===== config.mk =====
export PLATFORM = asap7
export DESIGN_NAME = nonrestoring_divider
export DESIGN_NICKNAME = d
export VERILOG_FILES = /design/src/rtl/div_pkg.sv /design/src/rtl/div_step.sv /design/src/rtl/nonrestoring_divider.sv
export SDC_FILE = /design/constraint.sdc
export NUM_CORES = 1
export LEC_CHECK = 0
export BUFFER_PORTS_ARGS = -buffer_cell BUFx2_ASAP7_75t_R
export CAP_MARGIN = 25
export CORE_UTILIZATION = 50
export CORNER = WC
export CTS_BUF_LIST = BUFx4_ASAP7_75t_R BUFx8_ASAP7_75t_R
export DETAILED_ROUTE_END_ITERATION = 8
export PLACE_DENSITY = 0.71
export RECOVER_POWER = 25
export SYNTH_ARGS = -nofsm -noshare
export SYNTH_HDL_FRONTEND = slang
export SYNTH_SLANG_ARGS = --single-unit
export TNS_END_PERCENT = 10

===== constraint.sdc =====
# times in ps, capacitances in fF
create_clock -name oClk -period 1240 [get_ports oClk]
set_input_delay 186 -clock oClk [delete_from_list [all_inputs] [get_ports oClk]]
set_output_delay 186 -clock oClk [all_outputs]
set_load 0.5 [all_outputs]

===== src/rtl/div_pkg.sv =====
// Shared types and sizing helpers for the non-restoring divider.
// Latency: n/a (declarations only).
// Backpressure: n/a (declarations only).
package div_pkg;

  // Divider control states: waiting, iterating one bit per cycle, final fix-up.
  typedef enum logic [1:0] {
    IDLE = 2'd0,
    ITER = 2'd1,
    FIX  = 2'd2
  } state_e;

  // Smallest operand width the datapath is built for.
  localparam int DIV_N_MIN = 4;

  // Iteration counter width for an N-bit divider: must be able to hold N.
  function automatic int div_cnt_w(input int n);
    return $clog2(n + 1);
  endfunction

endpackage


===== src/rtl/div_step.sv =====
// One radix-2 non-restoring step: shift partial remainder, add/sub divisor, emit a quotient bit.
// Latency: purely combinational.
// Backpressure: none; the caller decides when the step result is registered.
module div_step #(
  parameter int N = 32
) (
  input  logic [N:0]   p_i,  // partial remainder, two's complement, N+1 bits
  input  logic [N-1:0] q_i,  // remaining dividend bits (MSB first) / quotient bits so far
  input  logic [N-1:0] d_i,  // divisor magnitude
  output logic [N:0]   p_o,
  output logic [N-1:0] q_o
);

  logic [N:0] shifted;
  logic [N:0] d_ext;

  // Shift the next dividend bit into the partial remainder. The doubled value may
  // exceed N+1 bits, but the post-add/sub result always lands in [-D, D), so the
  // modulo-2^(N+1) arithmetic stays exact.
  assign shifted = {p_i[N-1:0], q_i[N-1]};
  assign d_ext   = {1'b0, d_i};

  // Non-negative remainder subtracts the divisor, negative remainder adds it back.
  assign p_o = p_i[N] ? (shifted + d_ext) : (shifted - d_ext);

  // Quotient bit is 1 when the new remainder is non-negative.
  assign q_o = {q_i[N-2:0], ~p_o[N]};

endmodule


===== src/rtl/nonrestoring_divider.sv =====
// Iterative N-bit non-restoring divider; signed mode when DIVIDER_SIGNED_EN is defined.
// Latency: done pulses N+1 edges after the accepting edge; one new operand pair per N+2 cycles.
// Backpressure: start is only honoured in IDLE (busy=0); starts while busy are dropped, not queued.
module nonrestoring_divider
  import div_pkg::*;
#(
  parameter int N = 32
) (
  input  logic         oClk,
  input  logic         rst,
  input  logic         start,
  input  logic [N-1:0] dividend,
  input  logic [N-1:0] divisor,
  output logic         busy,
  output logic         done,
  output logic [N-1:0] quotient,
  output logic [N-1:0] remainder,
  output logic         div_by_zero
);

  localparam int CW = div_cnt_w(N);

  state_e        state_q;
  logic [CW-1:0] cnt_q;
  logic [N:0]    p_q;        // partial remainder
  logic [N-1:0]  q_q;        // dividend bits shifting out / quotient bits shifting in
  logic [N-1:0]  d_q;        // divisor magnitude
  logic          dbz_q;      // divisor was zero for the division in flight
  logic          busy_q;
  logic          done_q;
  logic [N-1:0]  quo_q;
  logic [N-1:0]  rem_q;
  logic          dbz_out_q;

  logic [N-1:0]  a_mag_d;
  logic [N-1:0]  b_mag_d;
  logic [N:0]    p_step;
  logic [N-1:0]  q_step;
  logic [N-1:0]  rem_mag;
  logic [N-1:0]  quo_d;
  logic [N-1:0]  rem_d;

`ifdef DIVIDER_SIGNED_EN
  logic a_neg_d, b_neg_d;
  logic a_neg_q, b_neg_q;

  // Split signed operands into sign and magnitude; |-2^(N-1)| still fits N unsigned bits.
  always_comb begin
    a_neg_d = dividend[N-1];
    b_neg_d = divisor[N-1];
    a_mag_d = a_neg_d ? -dividend : dividend;
    b_mag_d = b_neg_d ? -divisor  : divisor;
  end
`else
  // Unsigned operands are already magnitudes.
  always_comb begin
    a_mag_d = dividend;
    b_mag_d = divisor;
  end
`endif

  div_step #(.N(N)) u_step (
    .p_i (p_q),
    .q_i (q_q),
    .d_i (d_q),
    .p_o (p_step),
    .q_o (q_step)
  );

  // Final remainder restore, sign fix-up and divide-by-zero override.
  always_comb begin
    rem_mag = p_q[N] ? (p_q[N-1:0] + d_q) : p_q[N-1:0];
`ifdef DIVIDER_SIGNED_EN
    // Quotient truncates toward zero; remainder follows the dividend's sign.
    quo_d = (a_neg_q ^ b_neg_q) ? -q_q : q_q;
    rem_d = a_neg_q ? -rem_mag : rem_mag;
`else
    quo_d = q_q;
    rem_d = rem_mag;
`endif
    // With a zero divisor the iteration naturally leaves remainder = dividend;
    // only the quotient needs forcing to all ones.
    if (dbz_q) quo_d = '1;
  end

  // Control FSM plus datapath and result registers.
  always_ff @(posedge oClk or posedge rst) begin
    if (rst) begin
      state_q   <= IDLE;
      cnt_q     <= '0;
      p_q       <= '0;
      q_q       <= '0;
      d_q       <= '0;
      dbz_q     <= 1'b0;
      busy_q    <= 1'b0;
      done_q    <= 1'b0;
      quo_q     <= '0;
      rem_q     <= '0;
      dbz_out_q <= 1'b0;
`ifdef DIVIDER_SIGNED_EN
      a_neg_q   <= 1'b0;
      b_neg_q   <= 1'b0;
`endif
    end else begin
      done_q <= 1'b0;
      case (state_q)
        IDLE: begin
          if (start) begin
            p_q     <= '0;
            q_q     <= a_mag_d;
            d_q     <= b_mag_d;
            dbz_q   <= (divisor == '0);
            cnt_q   <= '0;
            busy_q  <= 1'b1;
            state_q <= ITER;
`ifdef DIVIDER_SIGNED_EN
            a_neg_q <= a_neg_d;
            b_neg_q <= b_neg_d;
`endif
          end
        end
        ITER: begin
          p_q   <= p_step;
          q_q   <= q_step;
          cnt_q <= cnt_q + 1'b1;
          if (cnt_q == CW'(N - 1)) state_q <= FIX;
        end
        FIX: begin
          quo_q     <= quo_d;
          rem_q     <= rem_d;
          dbz_out_q <= dbz_q;
          done_q    <= 1'b1;
          busy_q    <= 1'b0;
          cnt_q     <= '0;
          state_q   <= IDLE;
        end
        default: state_q <= IDLE;
      endcase
    end
  end

  assign busy        = busy_q;
  assign done        = done_q;
  assign quotient    = quo_q;
  assign remainder   = rem_q;
  assign div_by_zero = dbz_out_q;

endmodule

=== After elaboration in Yosys (flattened, before gate mapping) ===
Index checks and enable logic that the tools add are counted.

* $add $sub $neg: 4
* Multiply operators: 0
* Div/mod/pow operators: 0
* $lt $le $gt $ge: 0
* Eq/ne operators: 5
* Shift-type cells: 0
* Multiplexer cells: 15
* Bitwise gates (word level): 1
* Reduce and logical (&&, ||, !) cells: 10

{| class="wikitable"
|+ Operators with widths
! cell !! number
|-
| 32-bit 2-to-1 mux || 3
|-
| 33-bit 2-to-1 mux || 2
|-
| 33-bit case mux with 2 select lines || 1
|-
| 32-bit case mux with 2 select lines || 1
|-
| 33-bit by 32-bit adder with 33-bit output || 1
|-
| 33-bit by 32-bit subtractor with 33-bit output || 1
|-
| 32-bit adder || 1
|-
| 32-bit zero test || 1
|-
| 6-bit case mux with 3 select lines || 1
|-
| 2-bit AND reduction || 5
|-
| 6-bit by 1-bit adder with 6-bit output, second input constant || 1
|-
| 6-bit by 5-bit == test with 1-bit output, second input constant || 1
|-
| 6-bit 2-to-1 mux || 1
|-
| 2-bit 2-to-1 mux || 2
|-
| 2-bit inequality test, second input constant || 2
|-
| 2-bit case mux with 2 select lines || 1
|-
| 2-bit nonzero test || 2
|-
| 3-bit nonzero test || 1
|-
| 2-bit by 1-bit == test with 1-bit output, second input constant || 1
|-
| 2-bit == test, second input constant || 1
|-
| 2-bit zero test || 1
|-
| 1-bit 2-to-1 mux || 2
|-
| 1-bit case mux with 2 select lines || 1
|-
| 1-bit inverter || 1
|}

* Flip-flop bits (word level): 173
* Latch bits: 0
* RAM bits: 0
* Memory bits (read-only): 0
* Input bits: 67
* Output and inout port bits: 67
* Logic and storage cells: 46
* Memories kept: 0

=== Logic depth before layout (Yosys ltp) ===
Gate-level depths: netlist of run 1.

* Depth in word-level cells: 4
* Depth in mapped cells: 15
* Gate-level depth less buffers: 13

=== Hierarchy ===
From an unflattened synthesis of run 1, not the netlist that was laid out.

* Cells, all modules: 1,898
* Area total of the unflattened synthesis: 235.073 sq um

{| class="wikitable"
|+ Modules (own cells, without submodules)
! module !! times used !! cells each !! area an instance (sq um) !! seq. area each (sq um)
|-
| nonrestoring_divider || 1 || 1,263 || 166.416 || 65.581
|-
| div_step || 1 || 635 || 68.657 || 0.000
|}

=== Worst setup path after synthesis of run 1 ===
OpenSTA, ideal clock, no wires.

* Path kind: register to register
* Start: register d_q[6]
* End: register q_q[0]
* Arrival: 727.9 ps
* Data required time: 1,206.7 ps
* Path slack: 478.8 ps
* Stages on the path, launching flop included: 14
* Path buffers: 2
* Clock period less this slack: 761.2 ps
* Cells stage by stage: DFFASRHQNx1 BUFx3 AND4x2 AO21x1 AND3x1 XNOR2x2 XNOR2x1 OR4x1 OR3x1 OR3x1 OAI22x1 OR4x1 AO32x1 BUFx2

* Cells in the longest elaborated chain, start to end: 4
* Elaborated cells between the ends (all ways): 5
* Those cells by class: 2 x add/sub; 2 x mux; 1 x bitwise

{| class="wikitable"
|+ RTL lines
! element !! RTL line !! text
|-
| start: declaration || nonrestoring_divider.sv:27 || <nowiki>logic [N-1:0] d_q;</nowiki>
|-
| start signal: assignment || nonrestoring_divider.sv:111 || <nowiki>d_q <= b_mag_d;</nowiki>
|-
| 33-bit by 32-bit subtractor with 33-bit output / 33-bit by 32-bit adder with 33-bit output (equally long branches) || div_step.sv:24 || <nowiki>assign p_o = p_i[N] ? (shifted + d_ext) : (shifted - d_ext);</nowiki>
|-
| 33-bit 2-to-1 mux * || div_step.sv:24 ||
|-
| 1-bit inverter * || div_step.sv:27 || <nowiki>assign q_o = {q_i[N-2:0], ~p_o[N]};</nowiki>
|-
| 32-bit case mux with 2 select lines * || nonrestoring_divider.sv:106 || <nowiki>case (state_q)</nowiki>
|-
| end signal: assignment || nonrestoring_divider.sv:110 || <nowiki>q_q <= a_mag_d;</nowiki>
|-
| end signal: assignment || nonrestoring_divider.sv:124 || <nowiki>q_q <= q_step;</nowiki>
|-
| end: declaration || nonrestoring_divider.sv:26 || <nowiki>logic [N-1:0] q_q;</nowiki>
|}

Mark *: on every way between the ends. The rest lies on a longest branch, timed or not.
A chain may end at the register's enable or synchronous reset.

=== Final worst setup path of run 1 ===
* Start: register p_q[32]
* End: register p_q[30]

* Cells in the longest elaborated chain, start to end: 2

{| class="wikitable"
|+ RTL lines
! element !! RTL line !! text
|-
| start: declaration || nonrestoring_divider.sv:25 || <nowiki>logic [N:0] p_q;</nowiki>
|-
| start signal: assignment || nonrestoring_divider.sv:123 || <nowiki>p_q <= p_step;</nowiki>
|-
| 33-bit 2-to-1 mux || div_step.sv:24 ||
|-
| 33-bit case mux with 2 select lines || nonrestoring_divider.sv:106 ||
|}

Every way passes these cells.

==> results of run 1 <==
-- cell usage after synthesis (all sizes together), types with 23 or more instances --
cell | count | area share [%]
OR4 | 23 | 1.2
AO21 | 83 | 3.6
OA211 | 49 | 2.8
MAJ | 54 | 3.5
XNOR2 | 120 | 9.5
AND2 | 86 | 3.7
XOR2 | 58 | 4.6
OAI22 | 23 | 1.7
OR2 | 66 | 2.9
OR3 | 30 | 1.3
DFFASRHQN | 173 | 32
AND3 | 58 | 2.5
OA21 | 84 | 4.2
AOI21 | 74 | 4.3
NAND2 | 104 | 4.5
BUF | 130 | 4.9
INV | 113 | 2.5
AND4 | 34 | 1.7
-- area by class of cell --
class                           instances  share of cell area (%)
Tap cell                              148                    1.95
Sequential cell                       173                    29.7
Inverter                              113                    2.26
Clock buffer                           17                    1.31
Timing Repair Buffer                  146                    4.89
Multi-Input combinational cell       1065                    55.1
Tie cell                              173                    3.42
Clock inverter                         15                    1.42
-- routing by layer --
metal / GRT usage [%] / wire length, µm / up-vias
M1: - / - / 5292
M7: 0 / 0 / -
M5: 2.70 / 116 / 0
M4: 2.32 / 447 / 106
M6: 0 / 0 / 0
M3: 23.4 / 2300 / 856
M2: 26.7 / 1700 / 8247
-- registers in the layout, summed over array words and instances (netlist names) --
register	count
cnt_q	6
remainder	32
div_by_zero	1
p_q	33
done	1
q_q	32
busy	1
quotient	32
d_q	32
dbz_q	1
state_q	2
-- worst max-delay path by stage --
stage / startpoint / end / slack (ps) / cells after the start
global placement: p_q[32] / p_q[30] / 341 / 12
finish: p_q[32] / p_q[30] / 313 / 12
global route: p_q[32] / p_q[30] / 292 / 12
detailed placement: p_q[32] / p_q[30] / 329 / 12
floorplan: rst / busy / 222 / 1
CTS: p_q[32] / p_q[30] / 322 / 12
-- kinds of logic after synthesis --
logic type               after synthesis  synth area share, %
AO/OA/AOI/OAI                        389                 22.3
XOR/XNOR                             178                 14.1
adder cells (fa/ha/maj)               56                 3.70
buffers and inverters                243                 7.40
flip-flops                           173                 32.4
other                                  1               0.0216
AND/OR/NAND/NOR                      442                 20.0
-- power by group through the flow --
| stage | registers [µW] | clock network (µW) | logic (µW) |
|---|---|---|---|
| after detailed placement | 294 | 0 | 981 |
| final | 293 | 100 | 990 |
| after global routing | 298 | 105 | 1030 |
| after CTS | 292 | 101 | 986 |
| after floorplan | 215 | 0 | 998 |
| after global placement | 293 | 0 | 974 |
-- critical path, delay by kind of cell, from the launching register on --
kind | cells | cell delay, ps
AOI/OAI and AO/OA | 1 | 52
xor gates and xnor gates | 2 | 115
buffers and inverters | 2 | 197
DFF | 1 | 184
and+or+nand+nor | 7 | 357
-- per-stage QoR --
stage / hold slack (ps) / instance area, µm² / total power [µW]
global route: 80.2 / 221 / 1430
global placement: 82.3 / 215 / 1270
detailed placement: 82.9 / 215 / 1280
floorplan: 80.7 / 210 / 1210
CTS: 82.5 / 221 / 1380
finish: 82.5 / 221 / 1380
==> reports/metrics.cfg, run 1 <==
[status]
status = complete, but fails checks
violations = max-capacitance violations, max-slew violations

[synthesis]
synth_area_um2 = 202
synthFlopType = DFFASRHQNx1
yosysUniqueCellTypes = 45
synth_cells = 1482
ys_seq_elements = 173
synth_area_per_cell_um2 = 0.136
ys_async_sr_fraction_pct = 100
yosys_warnings = 1
ys_seq_area_share_pct = 32.4

[setup_path]
critical_path_class = reg -> reg
worstReg2RegStart = p_q[32]
r2r_end = p_q[30]
critPathLaunchType = register
crit_required_ps = 1353
path_cells = INVx3, BUFx5, AO21x1, AND3x1, XNOR2x2, XNOR2x2, OR4x1, OR3x1, OR4x1, AND3x2, AND4x1, OR5x1
ff2ff_setup_slack_ps = 313
max_stage_delay_ps = 184
cp_data_arrival_time_ps = 1040
crit_slowest_cell = DFFASRHQNx1
cp-end-kind = register
worstRegToRegCells = 12
crit_fanout = 58

[drt]
drt_iter0_drc = 297
vias_per_cell = 7.84
drtAntennaViolNets = 0
dr.pass1.iters = 4
wl_per_cell_um = 2.47
drt_wl_total_mm = 4.56
drc = 0
vias = 14500

[pwr]
p_sw_share_pct = 41.6
netSwitchingPower_uw = 575
power_density_mw_per_mm2 = 6260
power_frac_clock_pct = 7.2
vdd_ir_drop_max_uv = 1920
p_leak_uw = 2.22
seqPwrFrac_pct = 21.2
combPwrFrac_pct = 71.6
p_int_uw = 806

[sta]
period_share_pct = 74.8
fin_skew_ps = 9.74
tightest_slew_ps = 898
rsz0062_at_grt = no
fin_crit_ps = 927
setup_slack_ps = 313
setup-violations-final = 0
hold_violations = 0
fmax_ghz = 1.08
slew_violations = 114
final.setup.tns_ps = 0
timing.max_slew.rel_slack_pct = -181

[cts]
worstSkewPairLatency_ps = 125
hold_buffers = 0
h-tree-depth = 4
cts_root_buffer = BUFx4
postCtsSetupBuffers = 0
clock-sinks = 173
clk_pin_slew_ps = 31
cts_tree = built
cts_buffer_depth = 2
cts_resized = 0
cts_made_buffers = 17

[min_path]
hp-class = reg -> reg
holdPathEnd = dbz_q
hold_path_depth = 1
hold_start = dbz_q

[cells_and_area]
fillCellCount = 2094
multiInputGateArea_um2 = 122
layout_common_cells = 173 x DFFASRHQNx1, 173 x TIEHIx1, 141 x BUFx2
antenna_cells = 0
final_nets = 1758
flow.area_growth_from_synthesis_pct = 9.25
regArea_um2 = 65.6
stdcell_count = 1850
utilization_pct = 55.2
drive_gt1_share_pct = 42.7

[placement]
dp_cells = 1818
port_buffers = 133
dpl_worst_slack_ps = 329
dp_hpwl_mm = 3.34
gp_congestion = 0.595

[floorplanning]
initial_core_util_pct = 50.5
rows = 74
die-area_um2 = 489
core_area_um2 = 400
die_w_um = 22.1
io_pins = 134
die_h_um = 22.1

[global_route]
grt_overflow = 0
grt_pass1_vias = 13000
globalRouteTotalUtil_pct = 11.3
grt_max_degree = 72
grt_pass1_wl_mm = 7.01

[flow_run]
maxCapViolations = 1

(Power assumes the default switching activity.)
==> inputs of run 2 (changes only) <==
--- a/config.mk
+++ b/config.mk
@@ -5,13 +5,14 @@
 export SDC_FILE = /design/constraint.sdc
 export NUM_CORES = 1
 export LEC_CHECK = 0
+export ABC_AREA = 1
 export BUFFER_PORTS_ARGS = -buffer_cell BUFx2_ASAP7_75t_R
 export CAP_MARGIN = 25
 export CORE_UTILIZATION = 50
 export CORNER = WC
 export CTS_BUF_LIST = BUFx4_ASAP7_75t_R BUFx8_ASAP7_75t_R
 export DETAILED_ROUTE_END_ITERATION = 8
-export PLACE_DENSITY = 0.71
+export PLACE_DENSITY = 0.73
 export RECOVER_POWER = 25
 export SYNTH_ARGS = -nofsm -noshare
 export SYNTH_HDL_FRONTEND = slang
==> constraint.sdc (replaced) <==
# times in ps, capacitances in fF
create_clock -name oClk -period 780 [get_ports oClk]
set_input_delay 117 -clock oClk [delete_from_list [all_inputs] [get_ports oClk]]
set_output_delay 117 -clock oClk [all_outputs]
set_load 0.5 [all_outputs]
==> run 2 against run 1 <==
  * The flow still finishes with violations (max-capacitance violations, max-slew violations)
  * Synthesized area rose by 2.0%
  * Critical path depth grew 3
  * Synthesized cell count up 11%
  * Count of clock-buffer cells in the layout unchanged
  * Cell area rose by 4.0%
  * Worst hold slack got worse by 61 ps
  * Sequential cell count is the same
  * Wire length is 6.0% lower
  * Highest routed layer unchanged
  * Cell count up 13%
  * Register-to-register slack worse by 270 ps
  * Die area is 1.8% higher
==> reports/metrics.cfg, run 2 <==
[min_path]
hp-class = in -> reg

[setup_path]
critical_path_class = reg -> reg
cp.buffers_inverters = 1  ; -1
crit_required_ps = 873  ; -480 ps
critical-path-top-delay-family = simple AND/OR/NAND/NOR gates
path_cells = NAND2x2, INVx1, NAND2x2, OAI21x1, NAND3x2, OA21x2, OAI21x1, NAND2x1, NOR2x1, NAND3x1, NOR2x1, NOR3x1, AND2x4, OAI21x1, NAND2x2
ff2ff_setup_slack_ps = 42  ; -271 ps
cp_data_arrival_time_ps = 831  ; -209 ps
max_stage_delay_ps = 123  ; -61 ps
critPathLaunchType = register
crit_slowest_cell = DFFASRHQNx1
crit_fanout = 6  ; -90%
cp-end-kind = register

[sta]
fin_skew_ps = 9.72  ; -0.0278 ps
hold_ws_ps = 21.1  ; -61.4 ps
hold_violations = 0  ; unchanged
fin_crit_ps = 738  ; -189 ps
fmax_ghz = 1.35  ; +26%
timing.max_slew.rel_slack_pct = -203  ; -22 points
tightest_slew_ps = 968  ; +69.8 ps
rsz0062_at_grt = no
final.setup.tns_ps = 0  ; unchanged
slew_violations = 146  ; +28%
period_share_pct = 94.6  ; +20 points
setup-violations-final = 0  ; unchanged

[synthesis]
synth-compound-area-share_pct = 29.3  ; +7.0 points
yosysUniqueCellTypes = 44  ; -2.2%
synth-simple-area-share_pct = 23.4  ; +3.4 points
synth_xor_area_share_pct = 5.61  ; -8.5 points
synthDominantCellAreaShare_pct = 31.8  ; -0.62 points
ys_seq_elements = 173  ; unchanged
synth_area_um2 = 206  ; +2.0%
synthFlopType = DFFASRHQNx1
synth_cells = 1651  ; +11%
synthTopCellsByArea = DFFASRHQNx1 32%, OAI21x1 6.8%, NOR2x1 6.5%
synth_common_cells = 247 x INVx1, 173 x DFFASRHQNx1, 154 x NOR2x1
synth_area_per_cell_um2 = 0.125  ; -8.5%
ys_async_sr_fraction_pct = 100  ; unchanged
yosys_warnings = 1  ; unchanged
yosys.area.top_type = DFFASRHQNx1
synth_fa_ha_area_share_pct = 0.580  ; -3.1 points
yosysMostFrequentCell = INVx1
synth_comb_area_leader = compound AO/OA/AOI/OAI gates
ys_seq_area_share_pct = 31.8  ; -0.62 points

[global_route]
grt_overflow = 0  ; unchanged
grt_max_degree = 76  ; +5.6%
grt_pass1_wl_mm = 6.89  ; -1.8%
globalRouteTotalUtil_pct = 10.5  ; -0.77 points
grt_pass1_vias = 13500  ; +4.2%

[floorplanning]
core_area_um2 = 405  ; +1.1%
die_w_um = 22.3  ; +0.89%
die-area_um2 = 498  ; +1.8%
io_pins = 134  ; unchanged
initial_core_util_pct = 51.0  ; +0.44 points
rows = 74  ; unchanged
die_h_um = 22.3  ; +0.89%

[placement]
dp_cells = 2046  ; +13%
gp_congestion = 0.579  ; -2.7%
dp_hpwl_mm = 3.54  ; +5.9%
port_buffers = 133  ; unchanged

[cts]
cts_buffer_depth = 2  ; unchanged
cts_made_buffers = 17  ; unchanged
clk_pin_slew_ps = 32  ; about the same
cts_root_buffer = BUFx4
hold_buffers = 0  ; unchanged
cts_tree = built
h-tree-depth = 4  ; unchanged
clock-sinks = 173  ; unchanged
worstSkewPairLatency_ps = 125  ; about the same

[cells_and_area]
antenna_cells = 0  ; unchanged
top_register = p_q
utilization_pct = 56.8  ; +1.6 points
layout_commonest_cell = INVx1
flow.area_growth_from_synthesis_pct = 11.4
final_nets = 1993  ; +13%
drive_gt1_share_pct = 25.9  ; -17 points
largest_reg_flops = 33  ; unchanged
stdcell_count = 2085  ; +13%
layout_common_cells = 244 x INVx1, 181 x BUFx2, 173 x DFFASRHQNx1, 173 x TIEHIx1, 154 x NOR2x1
fillCellCount = 2194  ; +4.8%

[drt]
m4_wirelength_um = 466  ; +4.3%
dr.pass1.iters = 4  ; unchanged
vias = 14800  ; +2.3%
drc = 0  ; unchanged
wl_m3_mm = 2.02  ; -12%
wl_m2_mm = 1.73  ; +2.1%
drtAntennaViolNets = 0  ; unchanged
drt_wl_total_mm = 4.29  ; -6.0%
drt_iter0_drc = 237  ; -20%
vias_per_cell = 7.11  ; -9.3%
wl_per_cell_um = 2.06  ; -17%

[flow_run]
maxCapViolations = 1  ; unchanged

[status]
violations = max-capacitance violations, max-slew violations
status = complete, but fails checks

==> run 2: changes by cell type in the layout (fill, tap and decap cells not counted), sizes merged, moves of 44 or more <==
| cell | change |
|---|---|
| BUF | +44 |
| INV | +138 |
| NOR2 | +141 |
| XNOR2 | -110 |
| NAND2 | +68 |
| AO21 | +58 |
| MAJ | -48 |
| OR2 | -59 |
| OAI21 | +100 |
==> run 2: layout make-up <==
cell class	count	area [µm²]	share of cell area [%]
Timing Repair Buffer	190	14.2	6.16
Sequential cell	173	65.6	28.5
Tap cell	148	4.32	1.88
Clock buffer	17	2.90	1.26
Tie cell	173	7.57	3.29
Multi-Input combinational cell	1120	121	52.9
Inverter	249	11.0	4.80
Clock inverter	15	2.77	1.21
==> run 2: path summary, 6_finish.rpt <==
check                              start       endpoint  cells after the start
max                               d_q[4]         q_q[0]                     15
min reg2reg                remainder[13]  remainder[13]                      1
min                          divisor[12]        d_q[12]                      2
max reg2reg                       d_q[4]         q_q[0]                     15
min in group asynchronous            rst    quotient[2]                      2
max in group asynchronous            rst  remainder[21]                      3
==> run 2: timing repair <==
item,in CTS,in global routing
gates resized for setup,0,1
endpoints found under the hold margin,0,0
setup buffers,0,7
endpoints found under the setup margin,0,3
==> run 2: per-stage QoR <==
stage | setup WS [ps] | instance area [µm²]
detailed placement | 33.4 | 224
floorplan | 66.1 | 214
finish | 41.9 | 230
global placement | 40.6 | 224
global route | 8.04 | 230
CTS | 25.1 | 229
==> run 2: logic make-up after synthesis <==
group	after synthesis
xor+xnor	72
compound gates	541
flops	173
buf+inv	357
fa+ha+maj	8
other cells	1
simple gates	499
==> run 2: metal layers <==
metal	part of all wire, %	vias up	track usage (%)
M1	-	5753	-
M2	40	8227	26.9
M3	47	782	20.2
M4	11	68	2.53
M5	1.6	0	2.00
M6	0	0	0
M7	0	-	0
Power of run 2 is not shown: default switching activity piles up to over one toggle a cycle in this logic, so the estimate is an artifact.
==> inputs of run 3 (changes only) <==
--- a/config.mk
+++ b/config.mk
@@ -5,7 +5,6 @@
 export SDC_FILE = /design/constraint.sdc
 export NUM_CORES = 1
 export LEC_CHECK = 0
-export ABC_AREA = 1
 export BUFFER_PORTS_ARGS = -buffer_cell BUFx2_ASAP7_75t_R
 export CAP_MARGIN = 25
 export CORE_UTILIZATION = 50
==> run 3 against run 2 <==
  * The flow still finishes with violations (max-capacitance violations, max-slew violations)
  * Cell count fell by 7.6%
  * Fmax fell by 3.9%
  * Clock skew rose by 1.0 ps
  * Utilization fell by 0.33 points
  * Worst hold slack improved by 0.31 ps
  * Via count rose by 0.31%
  * Sequential cell count did not move
==> reports/metrics.cfg, run 3 (same netlist as run 1, synthesis figures left out) <==
[placement]
dp_cells = 1894  ; -7.4%
port_buffers = 133  ; unchanged
gp_congestion = 0.599  ; +3.4%
dp_hpwl_mm = 3.49  ; -1.5%

[setup_path]
critical-path-top-delay-family = simple AND/OR/NAND/NOR gates
critical_path_class = reg -> reg
cp-end-kind = register
crit_fanout = 7  ; +1
r2r_end = q_q[0]
critPathLaunchType = register
crit_slowest_cell = DFFASRHQNx1
cp_data_arrival_time_ps = 861  ; +30 ps
max_stage_delay_ps = 126  ; +3 ps
crit_required_ps = 873  ; about the same
crit_cells = 12  ; -3
cp.buffers_inverters = 1  ; unchanged
worstRegToRegCells = 12  ; -3
path_cells = AND4x2, BUFx2, AO21x1, XNOR2x2, XNOR2x2, OR4x1, OR2x2, OA21x2, OA21x2, OAI22x1, OR4x1, AO32x1
ff2ff_setup_slack_ps = 12  ; -30 ps
worstReg2RegStart = d_q[3]

[sta]
fin_crit_ps = 768  ; +29.9 ps
slew_violations = 178  ; +22%
tightest_slew_ps = 787  ; -181 ps
rsz0062_at_grt = no
setup-violations-final = 0  ; unchanged
final.setup.tns_ps = 0  ; unchanged
timing.max_slew.rel_slack_pct = -146  ; +56 points
period_share_pct = 98.5  ; +3.8 points
fmax_ghz = 1.30  ; -3.9%
fin_skew_ps = 10.7  ; +0.996 ps
hold_violations = 0  ; unchanged

[drt]
wl_per_cell_um = 2.39  ; +16%
drtAntennaViolNets = 0  ; unchanged
vias = 14900  ; +0.31%
vias_per_cell = 7.72  ; +8.6%
drt_iter0_drc = 307  ; +30%
drt_wl_total_mm = 4.61  ; +7.3%
m4_wirelength_um = 489  ; +4.9%
wl_m2_mm = 1.71  ; -1.0%
wl_m3_mm = 2.31  ; +14%
dr.pass1.iters = 4  ; unchanged
drc = 0  ; unchanged

[cts]
clock-sinks = 173  ; unchanged
cts_buffer_depth = 2  ; unchanged
cts_made_buffers = 17  ; unchanged
cts_root_buffer = BUFx4
clk_pin_slew_ps = 33  ; +2 ps
h-tree-depth = 4  ; unchanged
postCtsSetupBuffers = 0  ; unchanged
cts_tree = built
worstSkewPairLatency_ps = 128  ; +3 ps

[min_path]
holdPathEnd = d_q[9]
hp-class = in -> reg
hold_path_depth = 2  ; unchanged
hold_start = divisor[9]

[global_route]
grt_pass1_wl_mm = 7.02  ; +1.9%
grt_overflow = 0  ; unchanged
grt_max_degree = 71  ; -6.6%
grt_pass1_vias = 13200  ; -2.4%
globalRouteTotalUtil_pct = 11.3  ; +0.80 points

[pwr]
p_leak_uw = 2.32
power_density_mw_per_mm2 = 9930
vdd_ir_drop_max_uv = 3340

[cells_and_area]
top_register = p_q
utilization_pct = 56.5  ; -0.33 points
regArea_um2 = 65.6  ; unchanged
flow.area_growth_from_synthesis_pct = 11.7
stdcell_count = 1926  ; -7.6%
multiInputGateArea_um2 = 122  ; +0.17%
final_nets = 1834  ; -8.0%
antenna_cells = 0  ; unchanged
largest_reg_flops = 33  ; unchanged
layout_commonest_cell = BUFx2
fillCellCount = 2109  ; -3.9%
drive_gt1_share_pct = 45.2  ; +19 points
layout_common_cells = 212 x BUFx2, 173 x DFFASRHQNx1, 173 x TIEHIx1

[status]
violations = max-capacitance violations, max-slew violations
status = complete, but fails checks

[floorplanning]
io_pins = 134  ; unchanged
rows = 74  ; unchanged
die_w_um = 22.1  ; -0.88%
die_h_um = 22.1  ; -0.88%
die-area_um2 = 489  ; -1.7%
core_area_um2 = 400  ; -1.1%
initial_core_util_pct = 50.5  ; -0.44 points

[flow_run]
maxCapViolations = 1  ; unchanged

run 3: cell types whose count changed in the layout (fill, tap and decap cells not counted), sizes merged, moves of 48 or more:
| cell | change |
|---|---|
| NOR2 | -141 |
| INV | -136 |
| XNOR2 | +110 |
| OAI21 | -100 |
| NAND2 | -68 |
| OR2 | +59 |
| AO21 | -58 |
| MAJ | +48 |
run 3: worst register-to-register path, stage delays in order (launching register included):
cell         delay [ps]
DFFASRHQNx1         126
AND4x2               78
BUFx2                46
AO21x1               38
XNOR2x2              65
XNOR2x2              53
OR4x1                66
OR2x2                39
OA21x2               49
OA21x2               57
OAI22x1              34
OR4x1                44
AO32x1               43
run 3: cell type report:
type,instances,share of cell area (%)
clock buffers,19,1.41
clock inverters,13,0.935
repair buffers,222,7.33
multi-input cells,1065,53.8
flip-flops and latches,173,29.0
inverters,113,2.22
tie cells,173,3.35
well taps,148,1.91
run 3: layer usage:
layer	GRT usage, %	vias to the layer above	part of all wire, %
M1	-	5443	-
M2	27.1	8398	37
M3	23.3	935	50
M4	2.57	98	11
M5	2.38	2	2.0
M6	0	0	0
M7	0	-	0
run 3: where the power goes:
| group | internal (µW) | leakage [µW] | switching [µW] |
|---|---|---|---|
| registers | 296 | 0.388 | 112 |
| logic | 946 | 1.85 | 729 |
| clock network | 71.4 | 0.0864 | 87.7 |
| total | 1310 | 2.32 | 928 |
run 3: per-stage QoR:
stage / power (µW) / hold WS, ps / setup slack, ps / area [µm²]
2_1_floorplan: 1930 / 80.7 / 18.8 / 210
3_3_place_gp: 2060 / 81.8 / 27.5 / 221
3_5_place_dp: 2070 / 83.5 / 22.9 / 221
4_1_cts: 2230 / 16.2 / 19.1 / 226
5_1_grt: 2320 / 8.85 / 1.61 / 226
6_report: 2240 / 21.4 / 12.0 / 226
run 3: how the worst max path moves through the flow:
stage	start	to	slack, ps
detailed placement	d_q[4]	q_q[0]	23
global placement	d_q[3]	q_q[0]	28
global route	d_q[4]	p_q[31]	2
floorplan	d_q[6]	q_q[0]	19
finish	d_q[3]	q_q[0]	12
CTS	d_q[4]	q_q[0]	19
run 3: repair_timing:
action                                 4_1_cts  5_1_grt
endpoints found under the hold margin        0        0
hold buffers                                 0        0
setup endpoints to repair                    0        2
gates resized for setup                      0        2
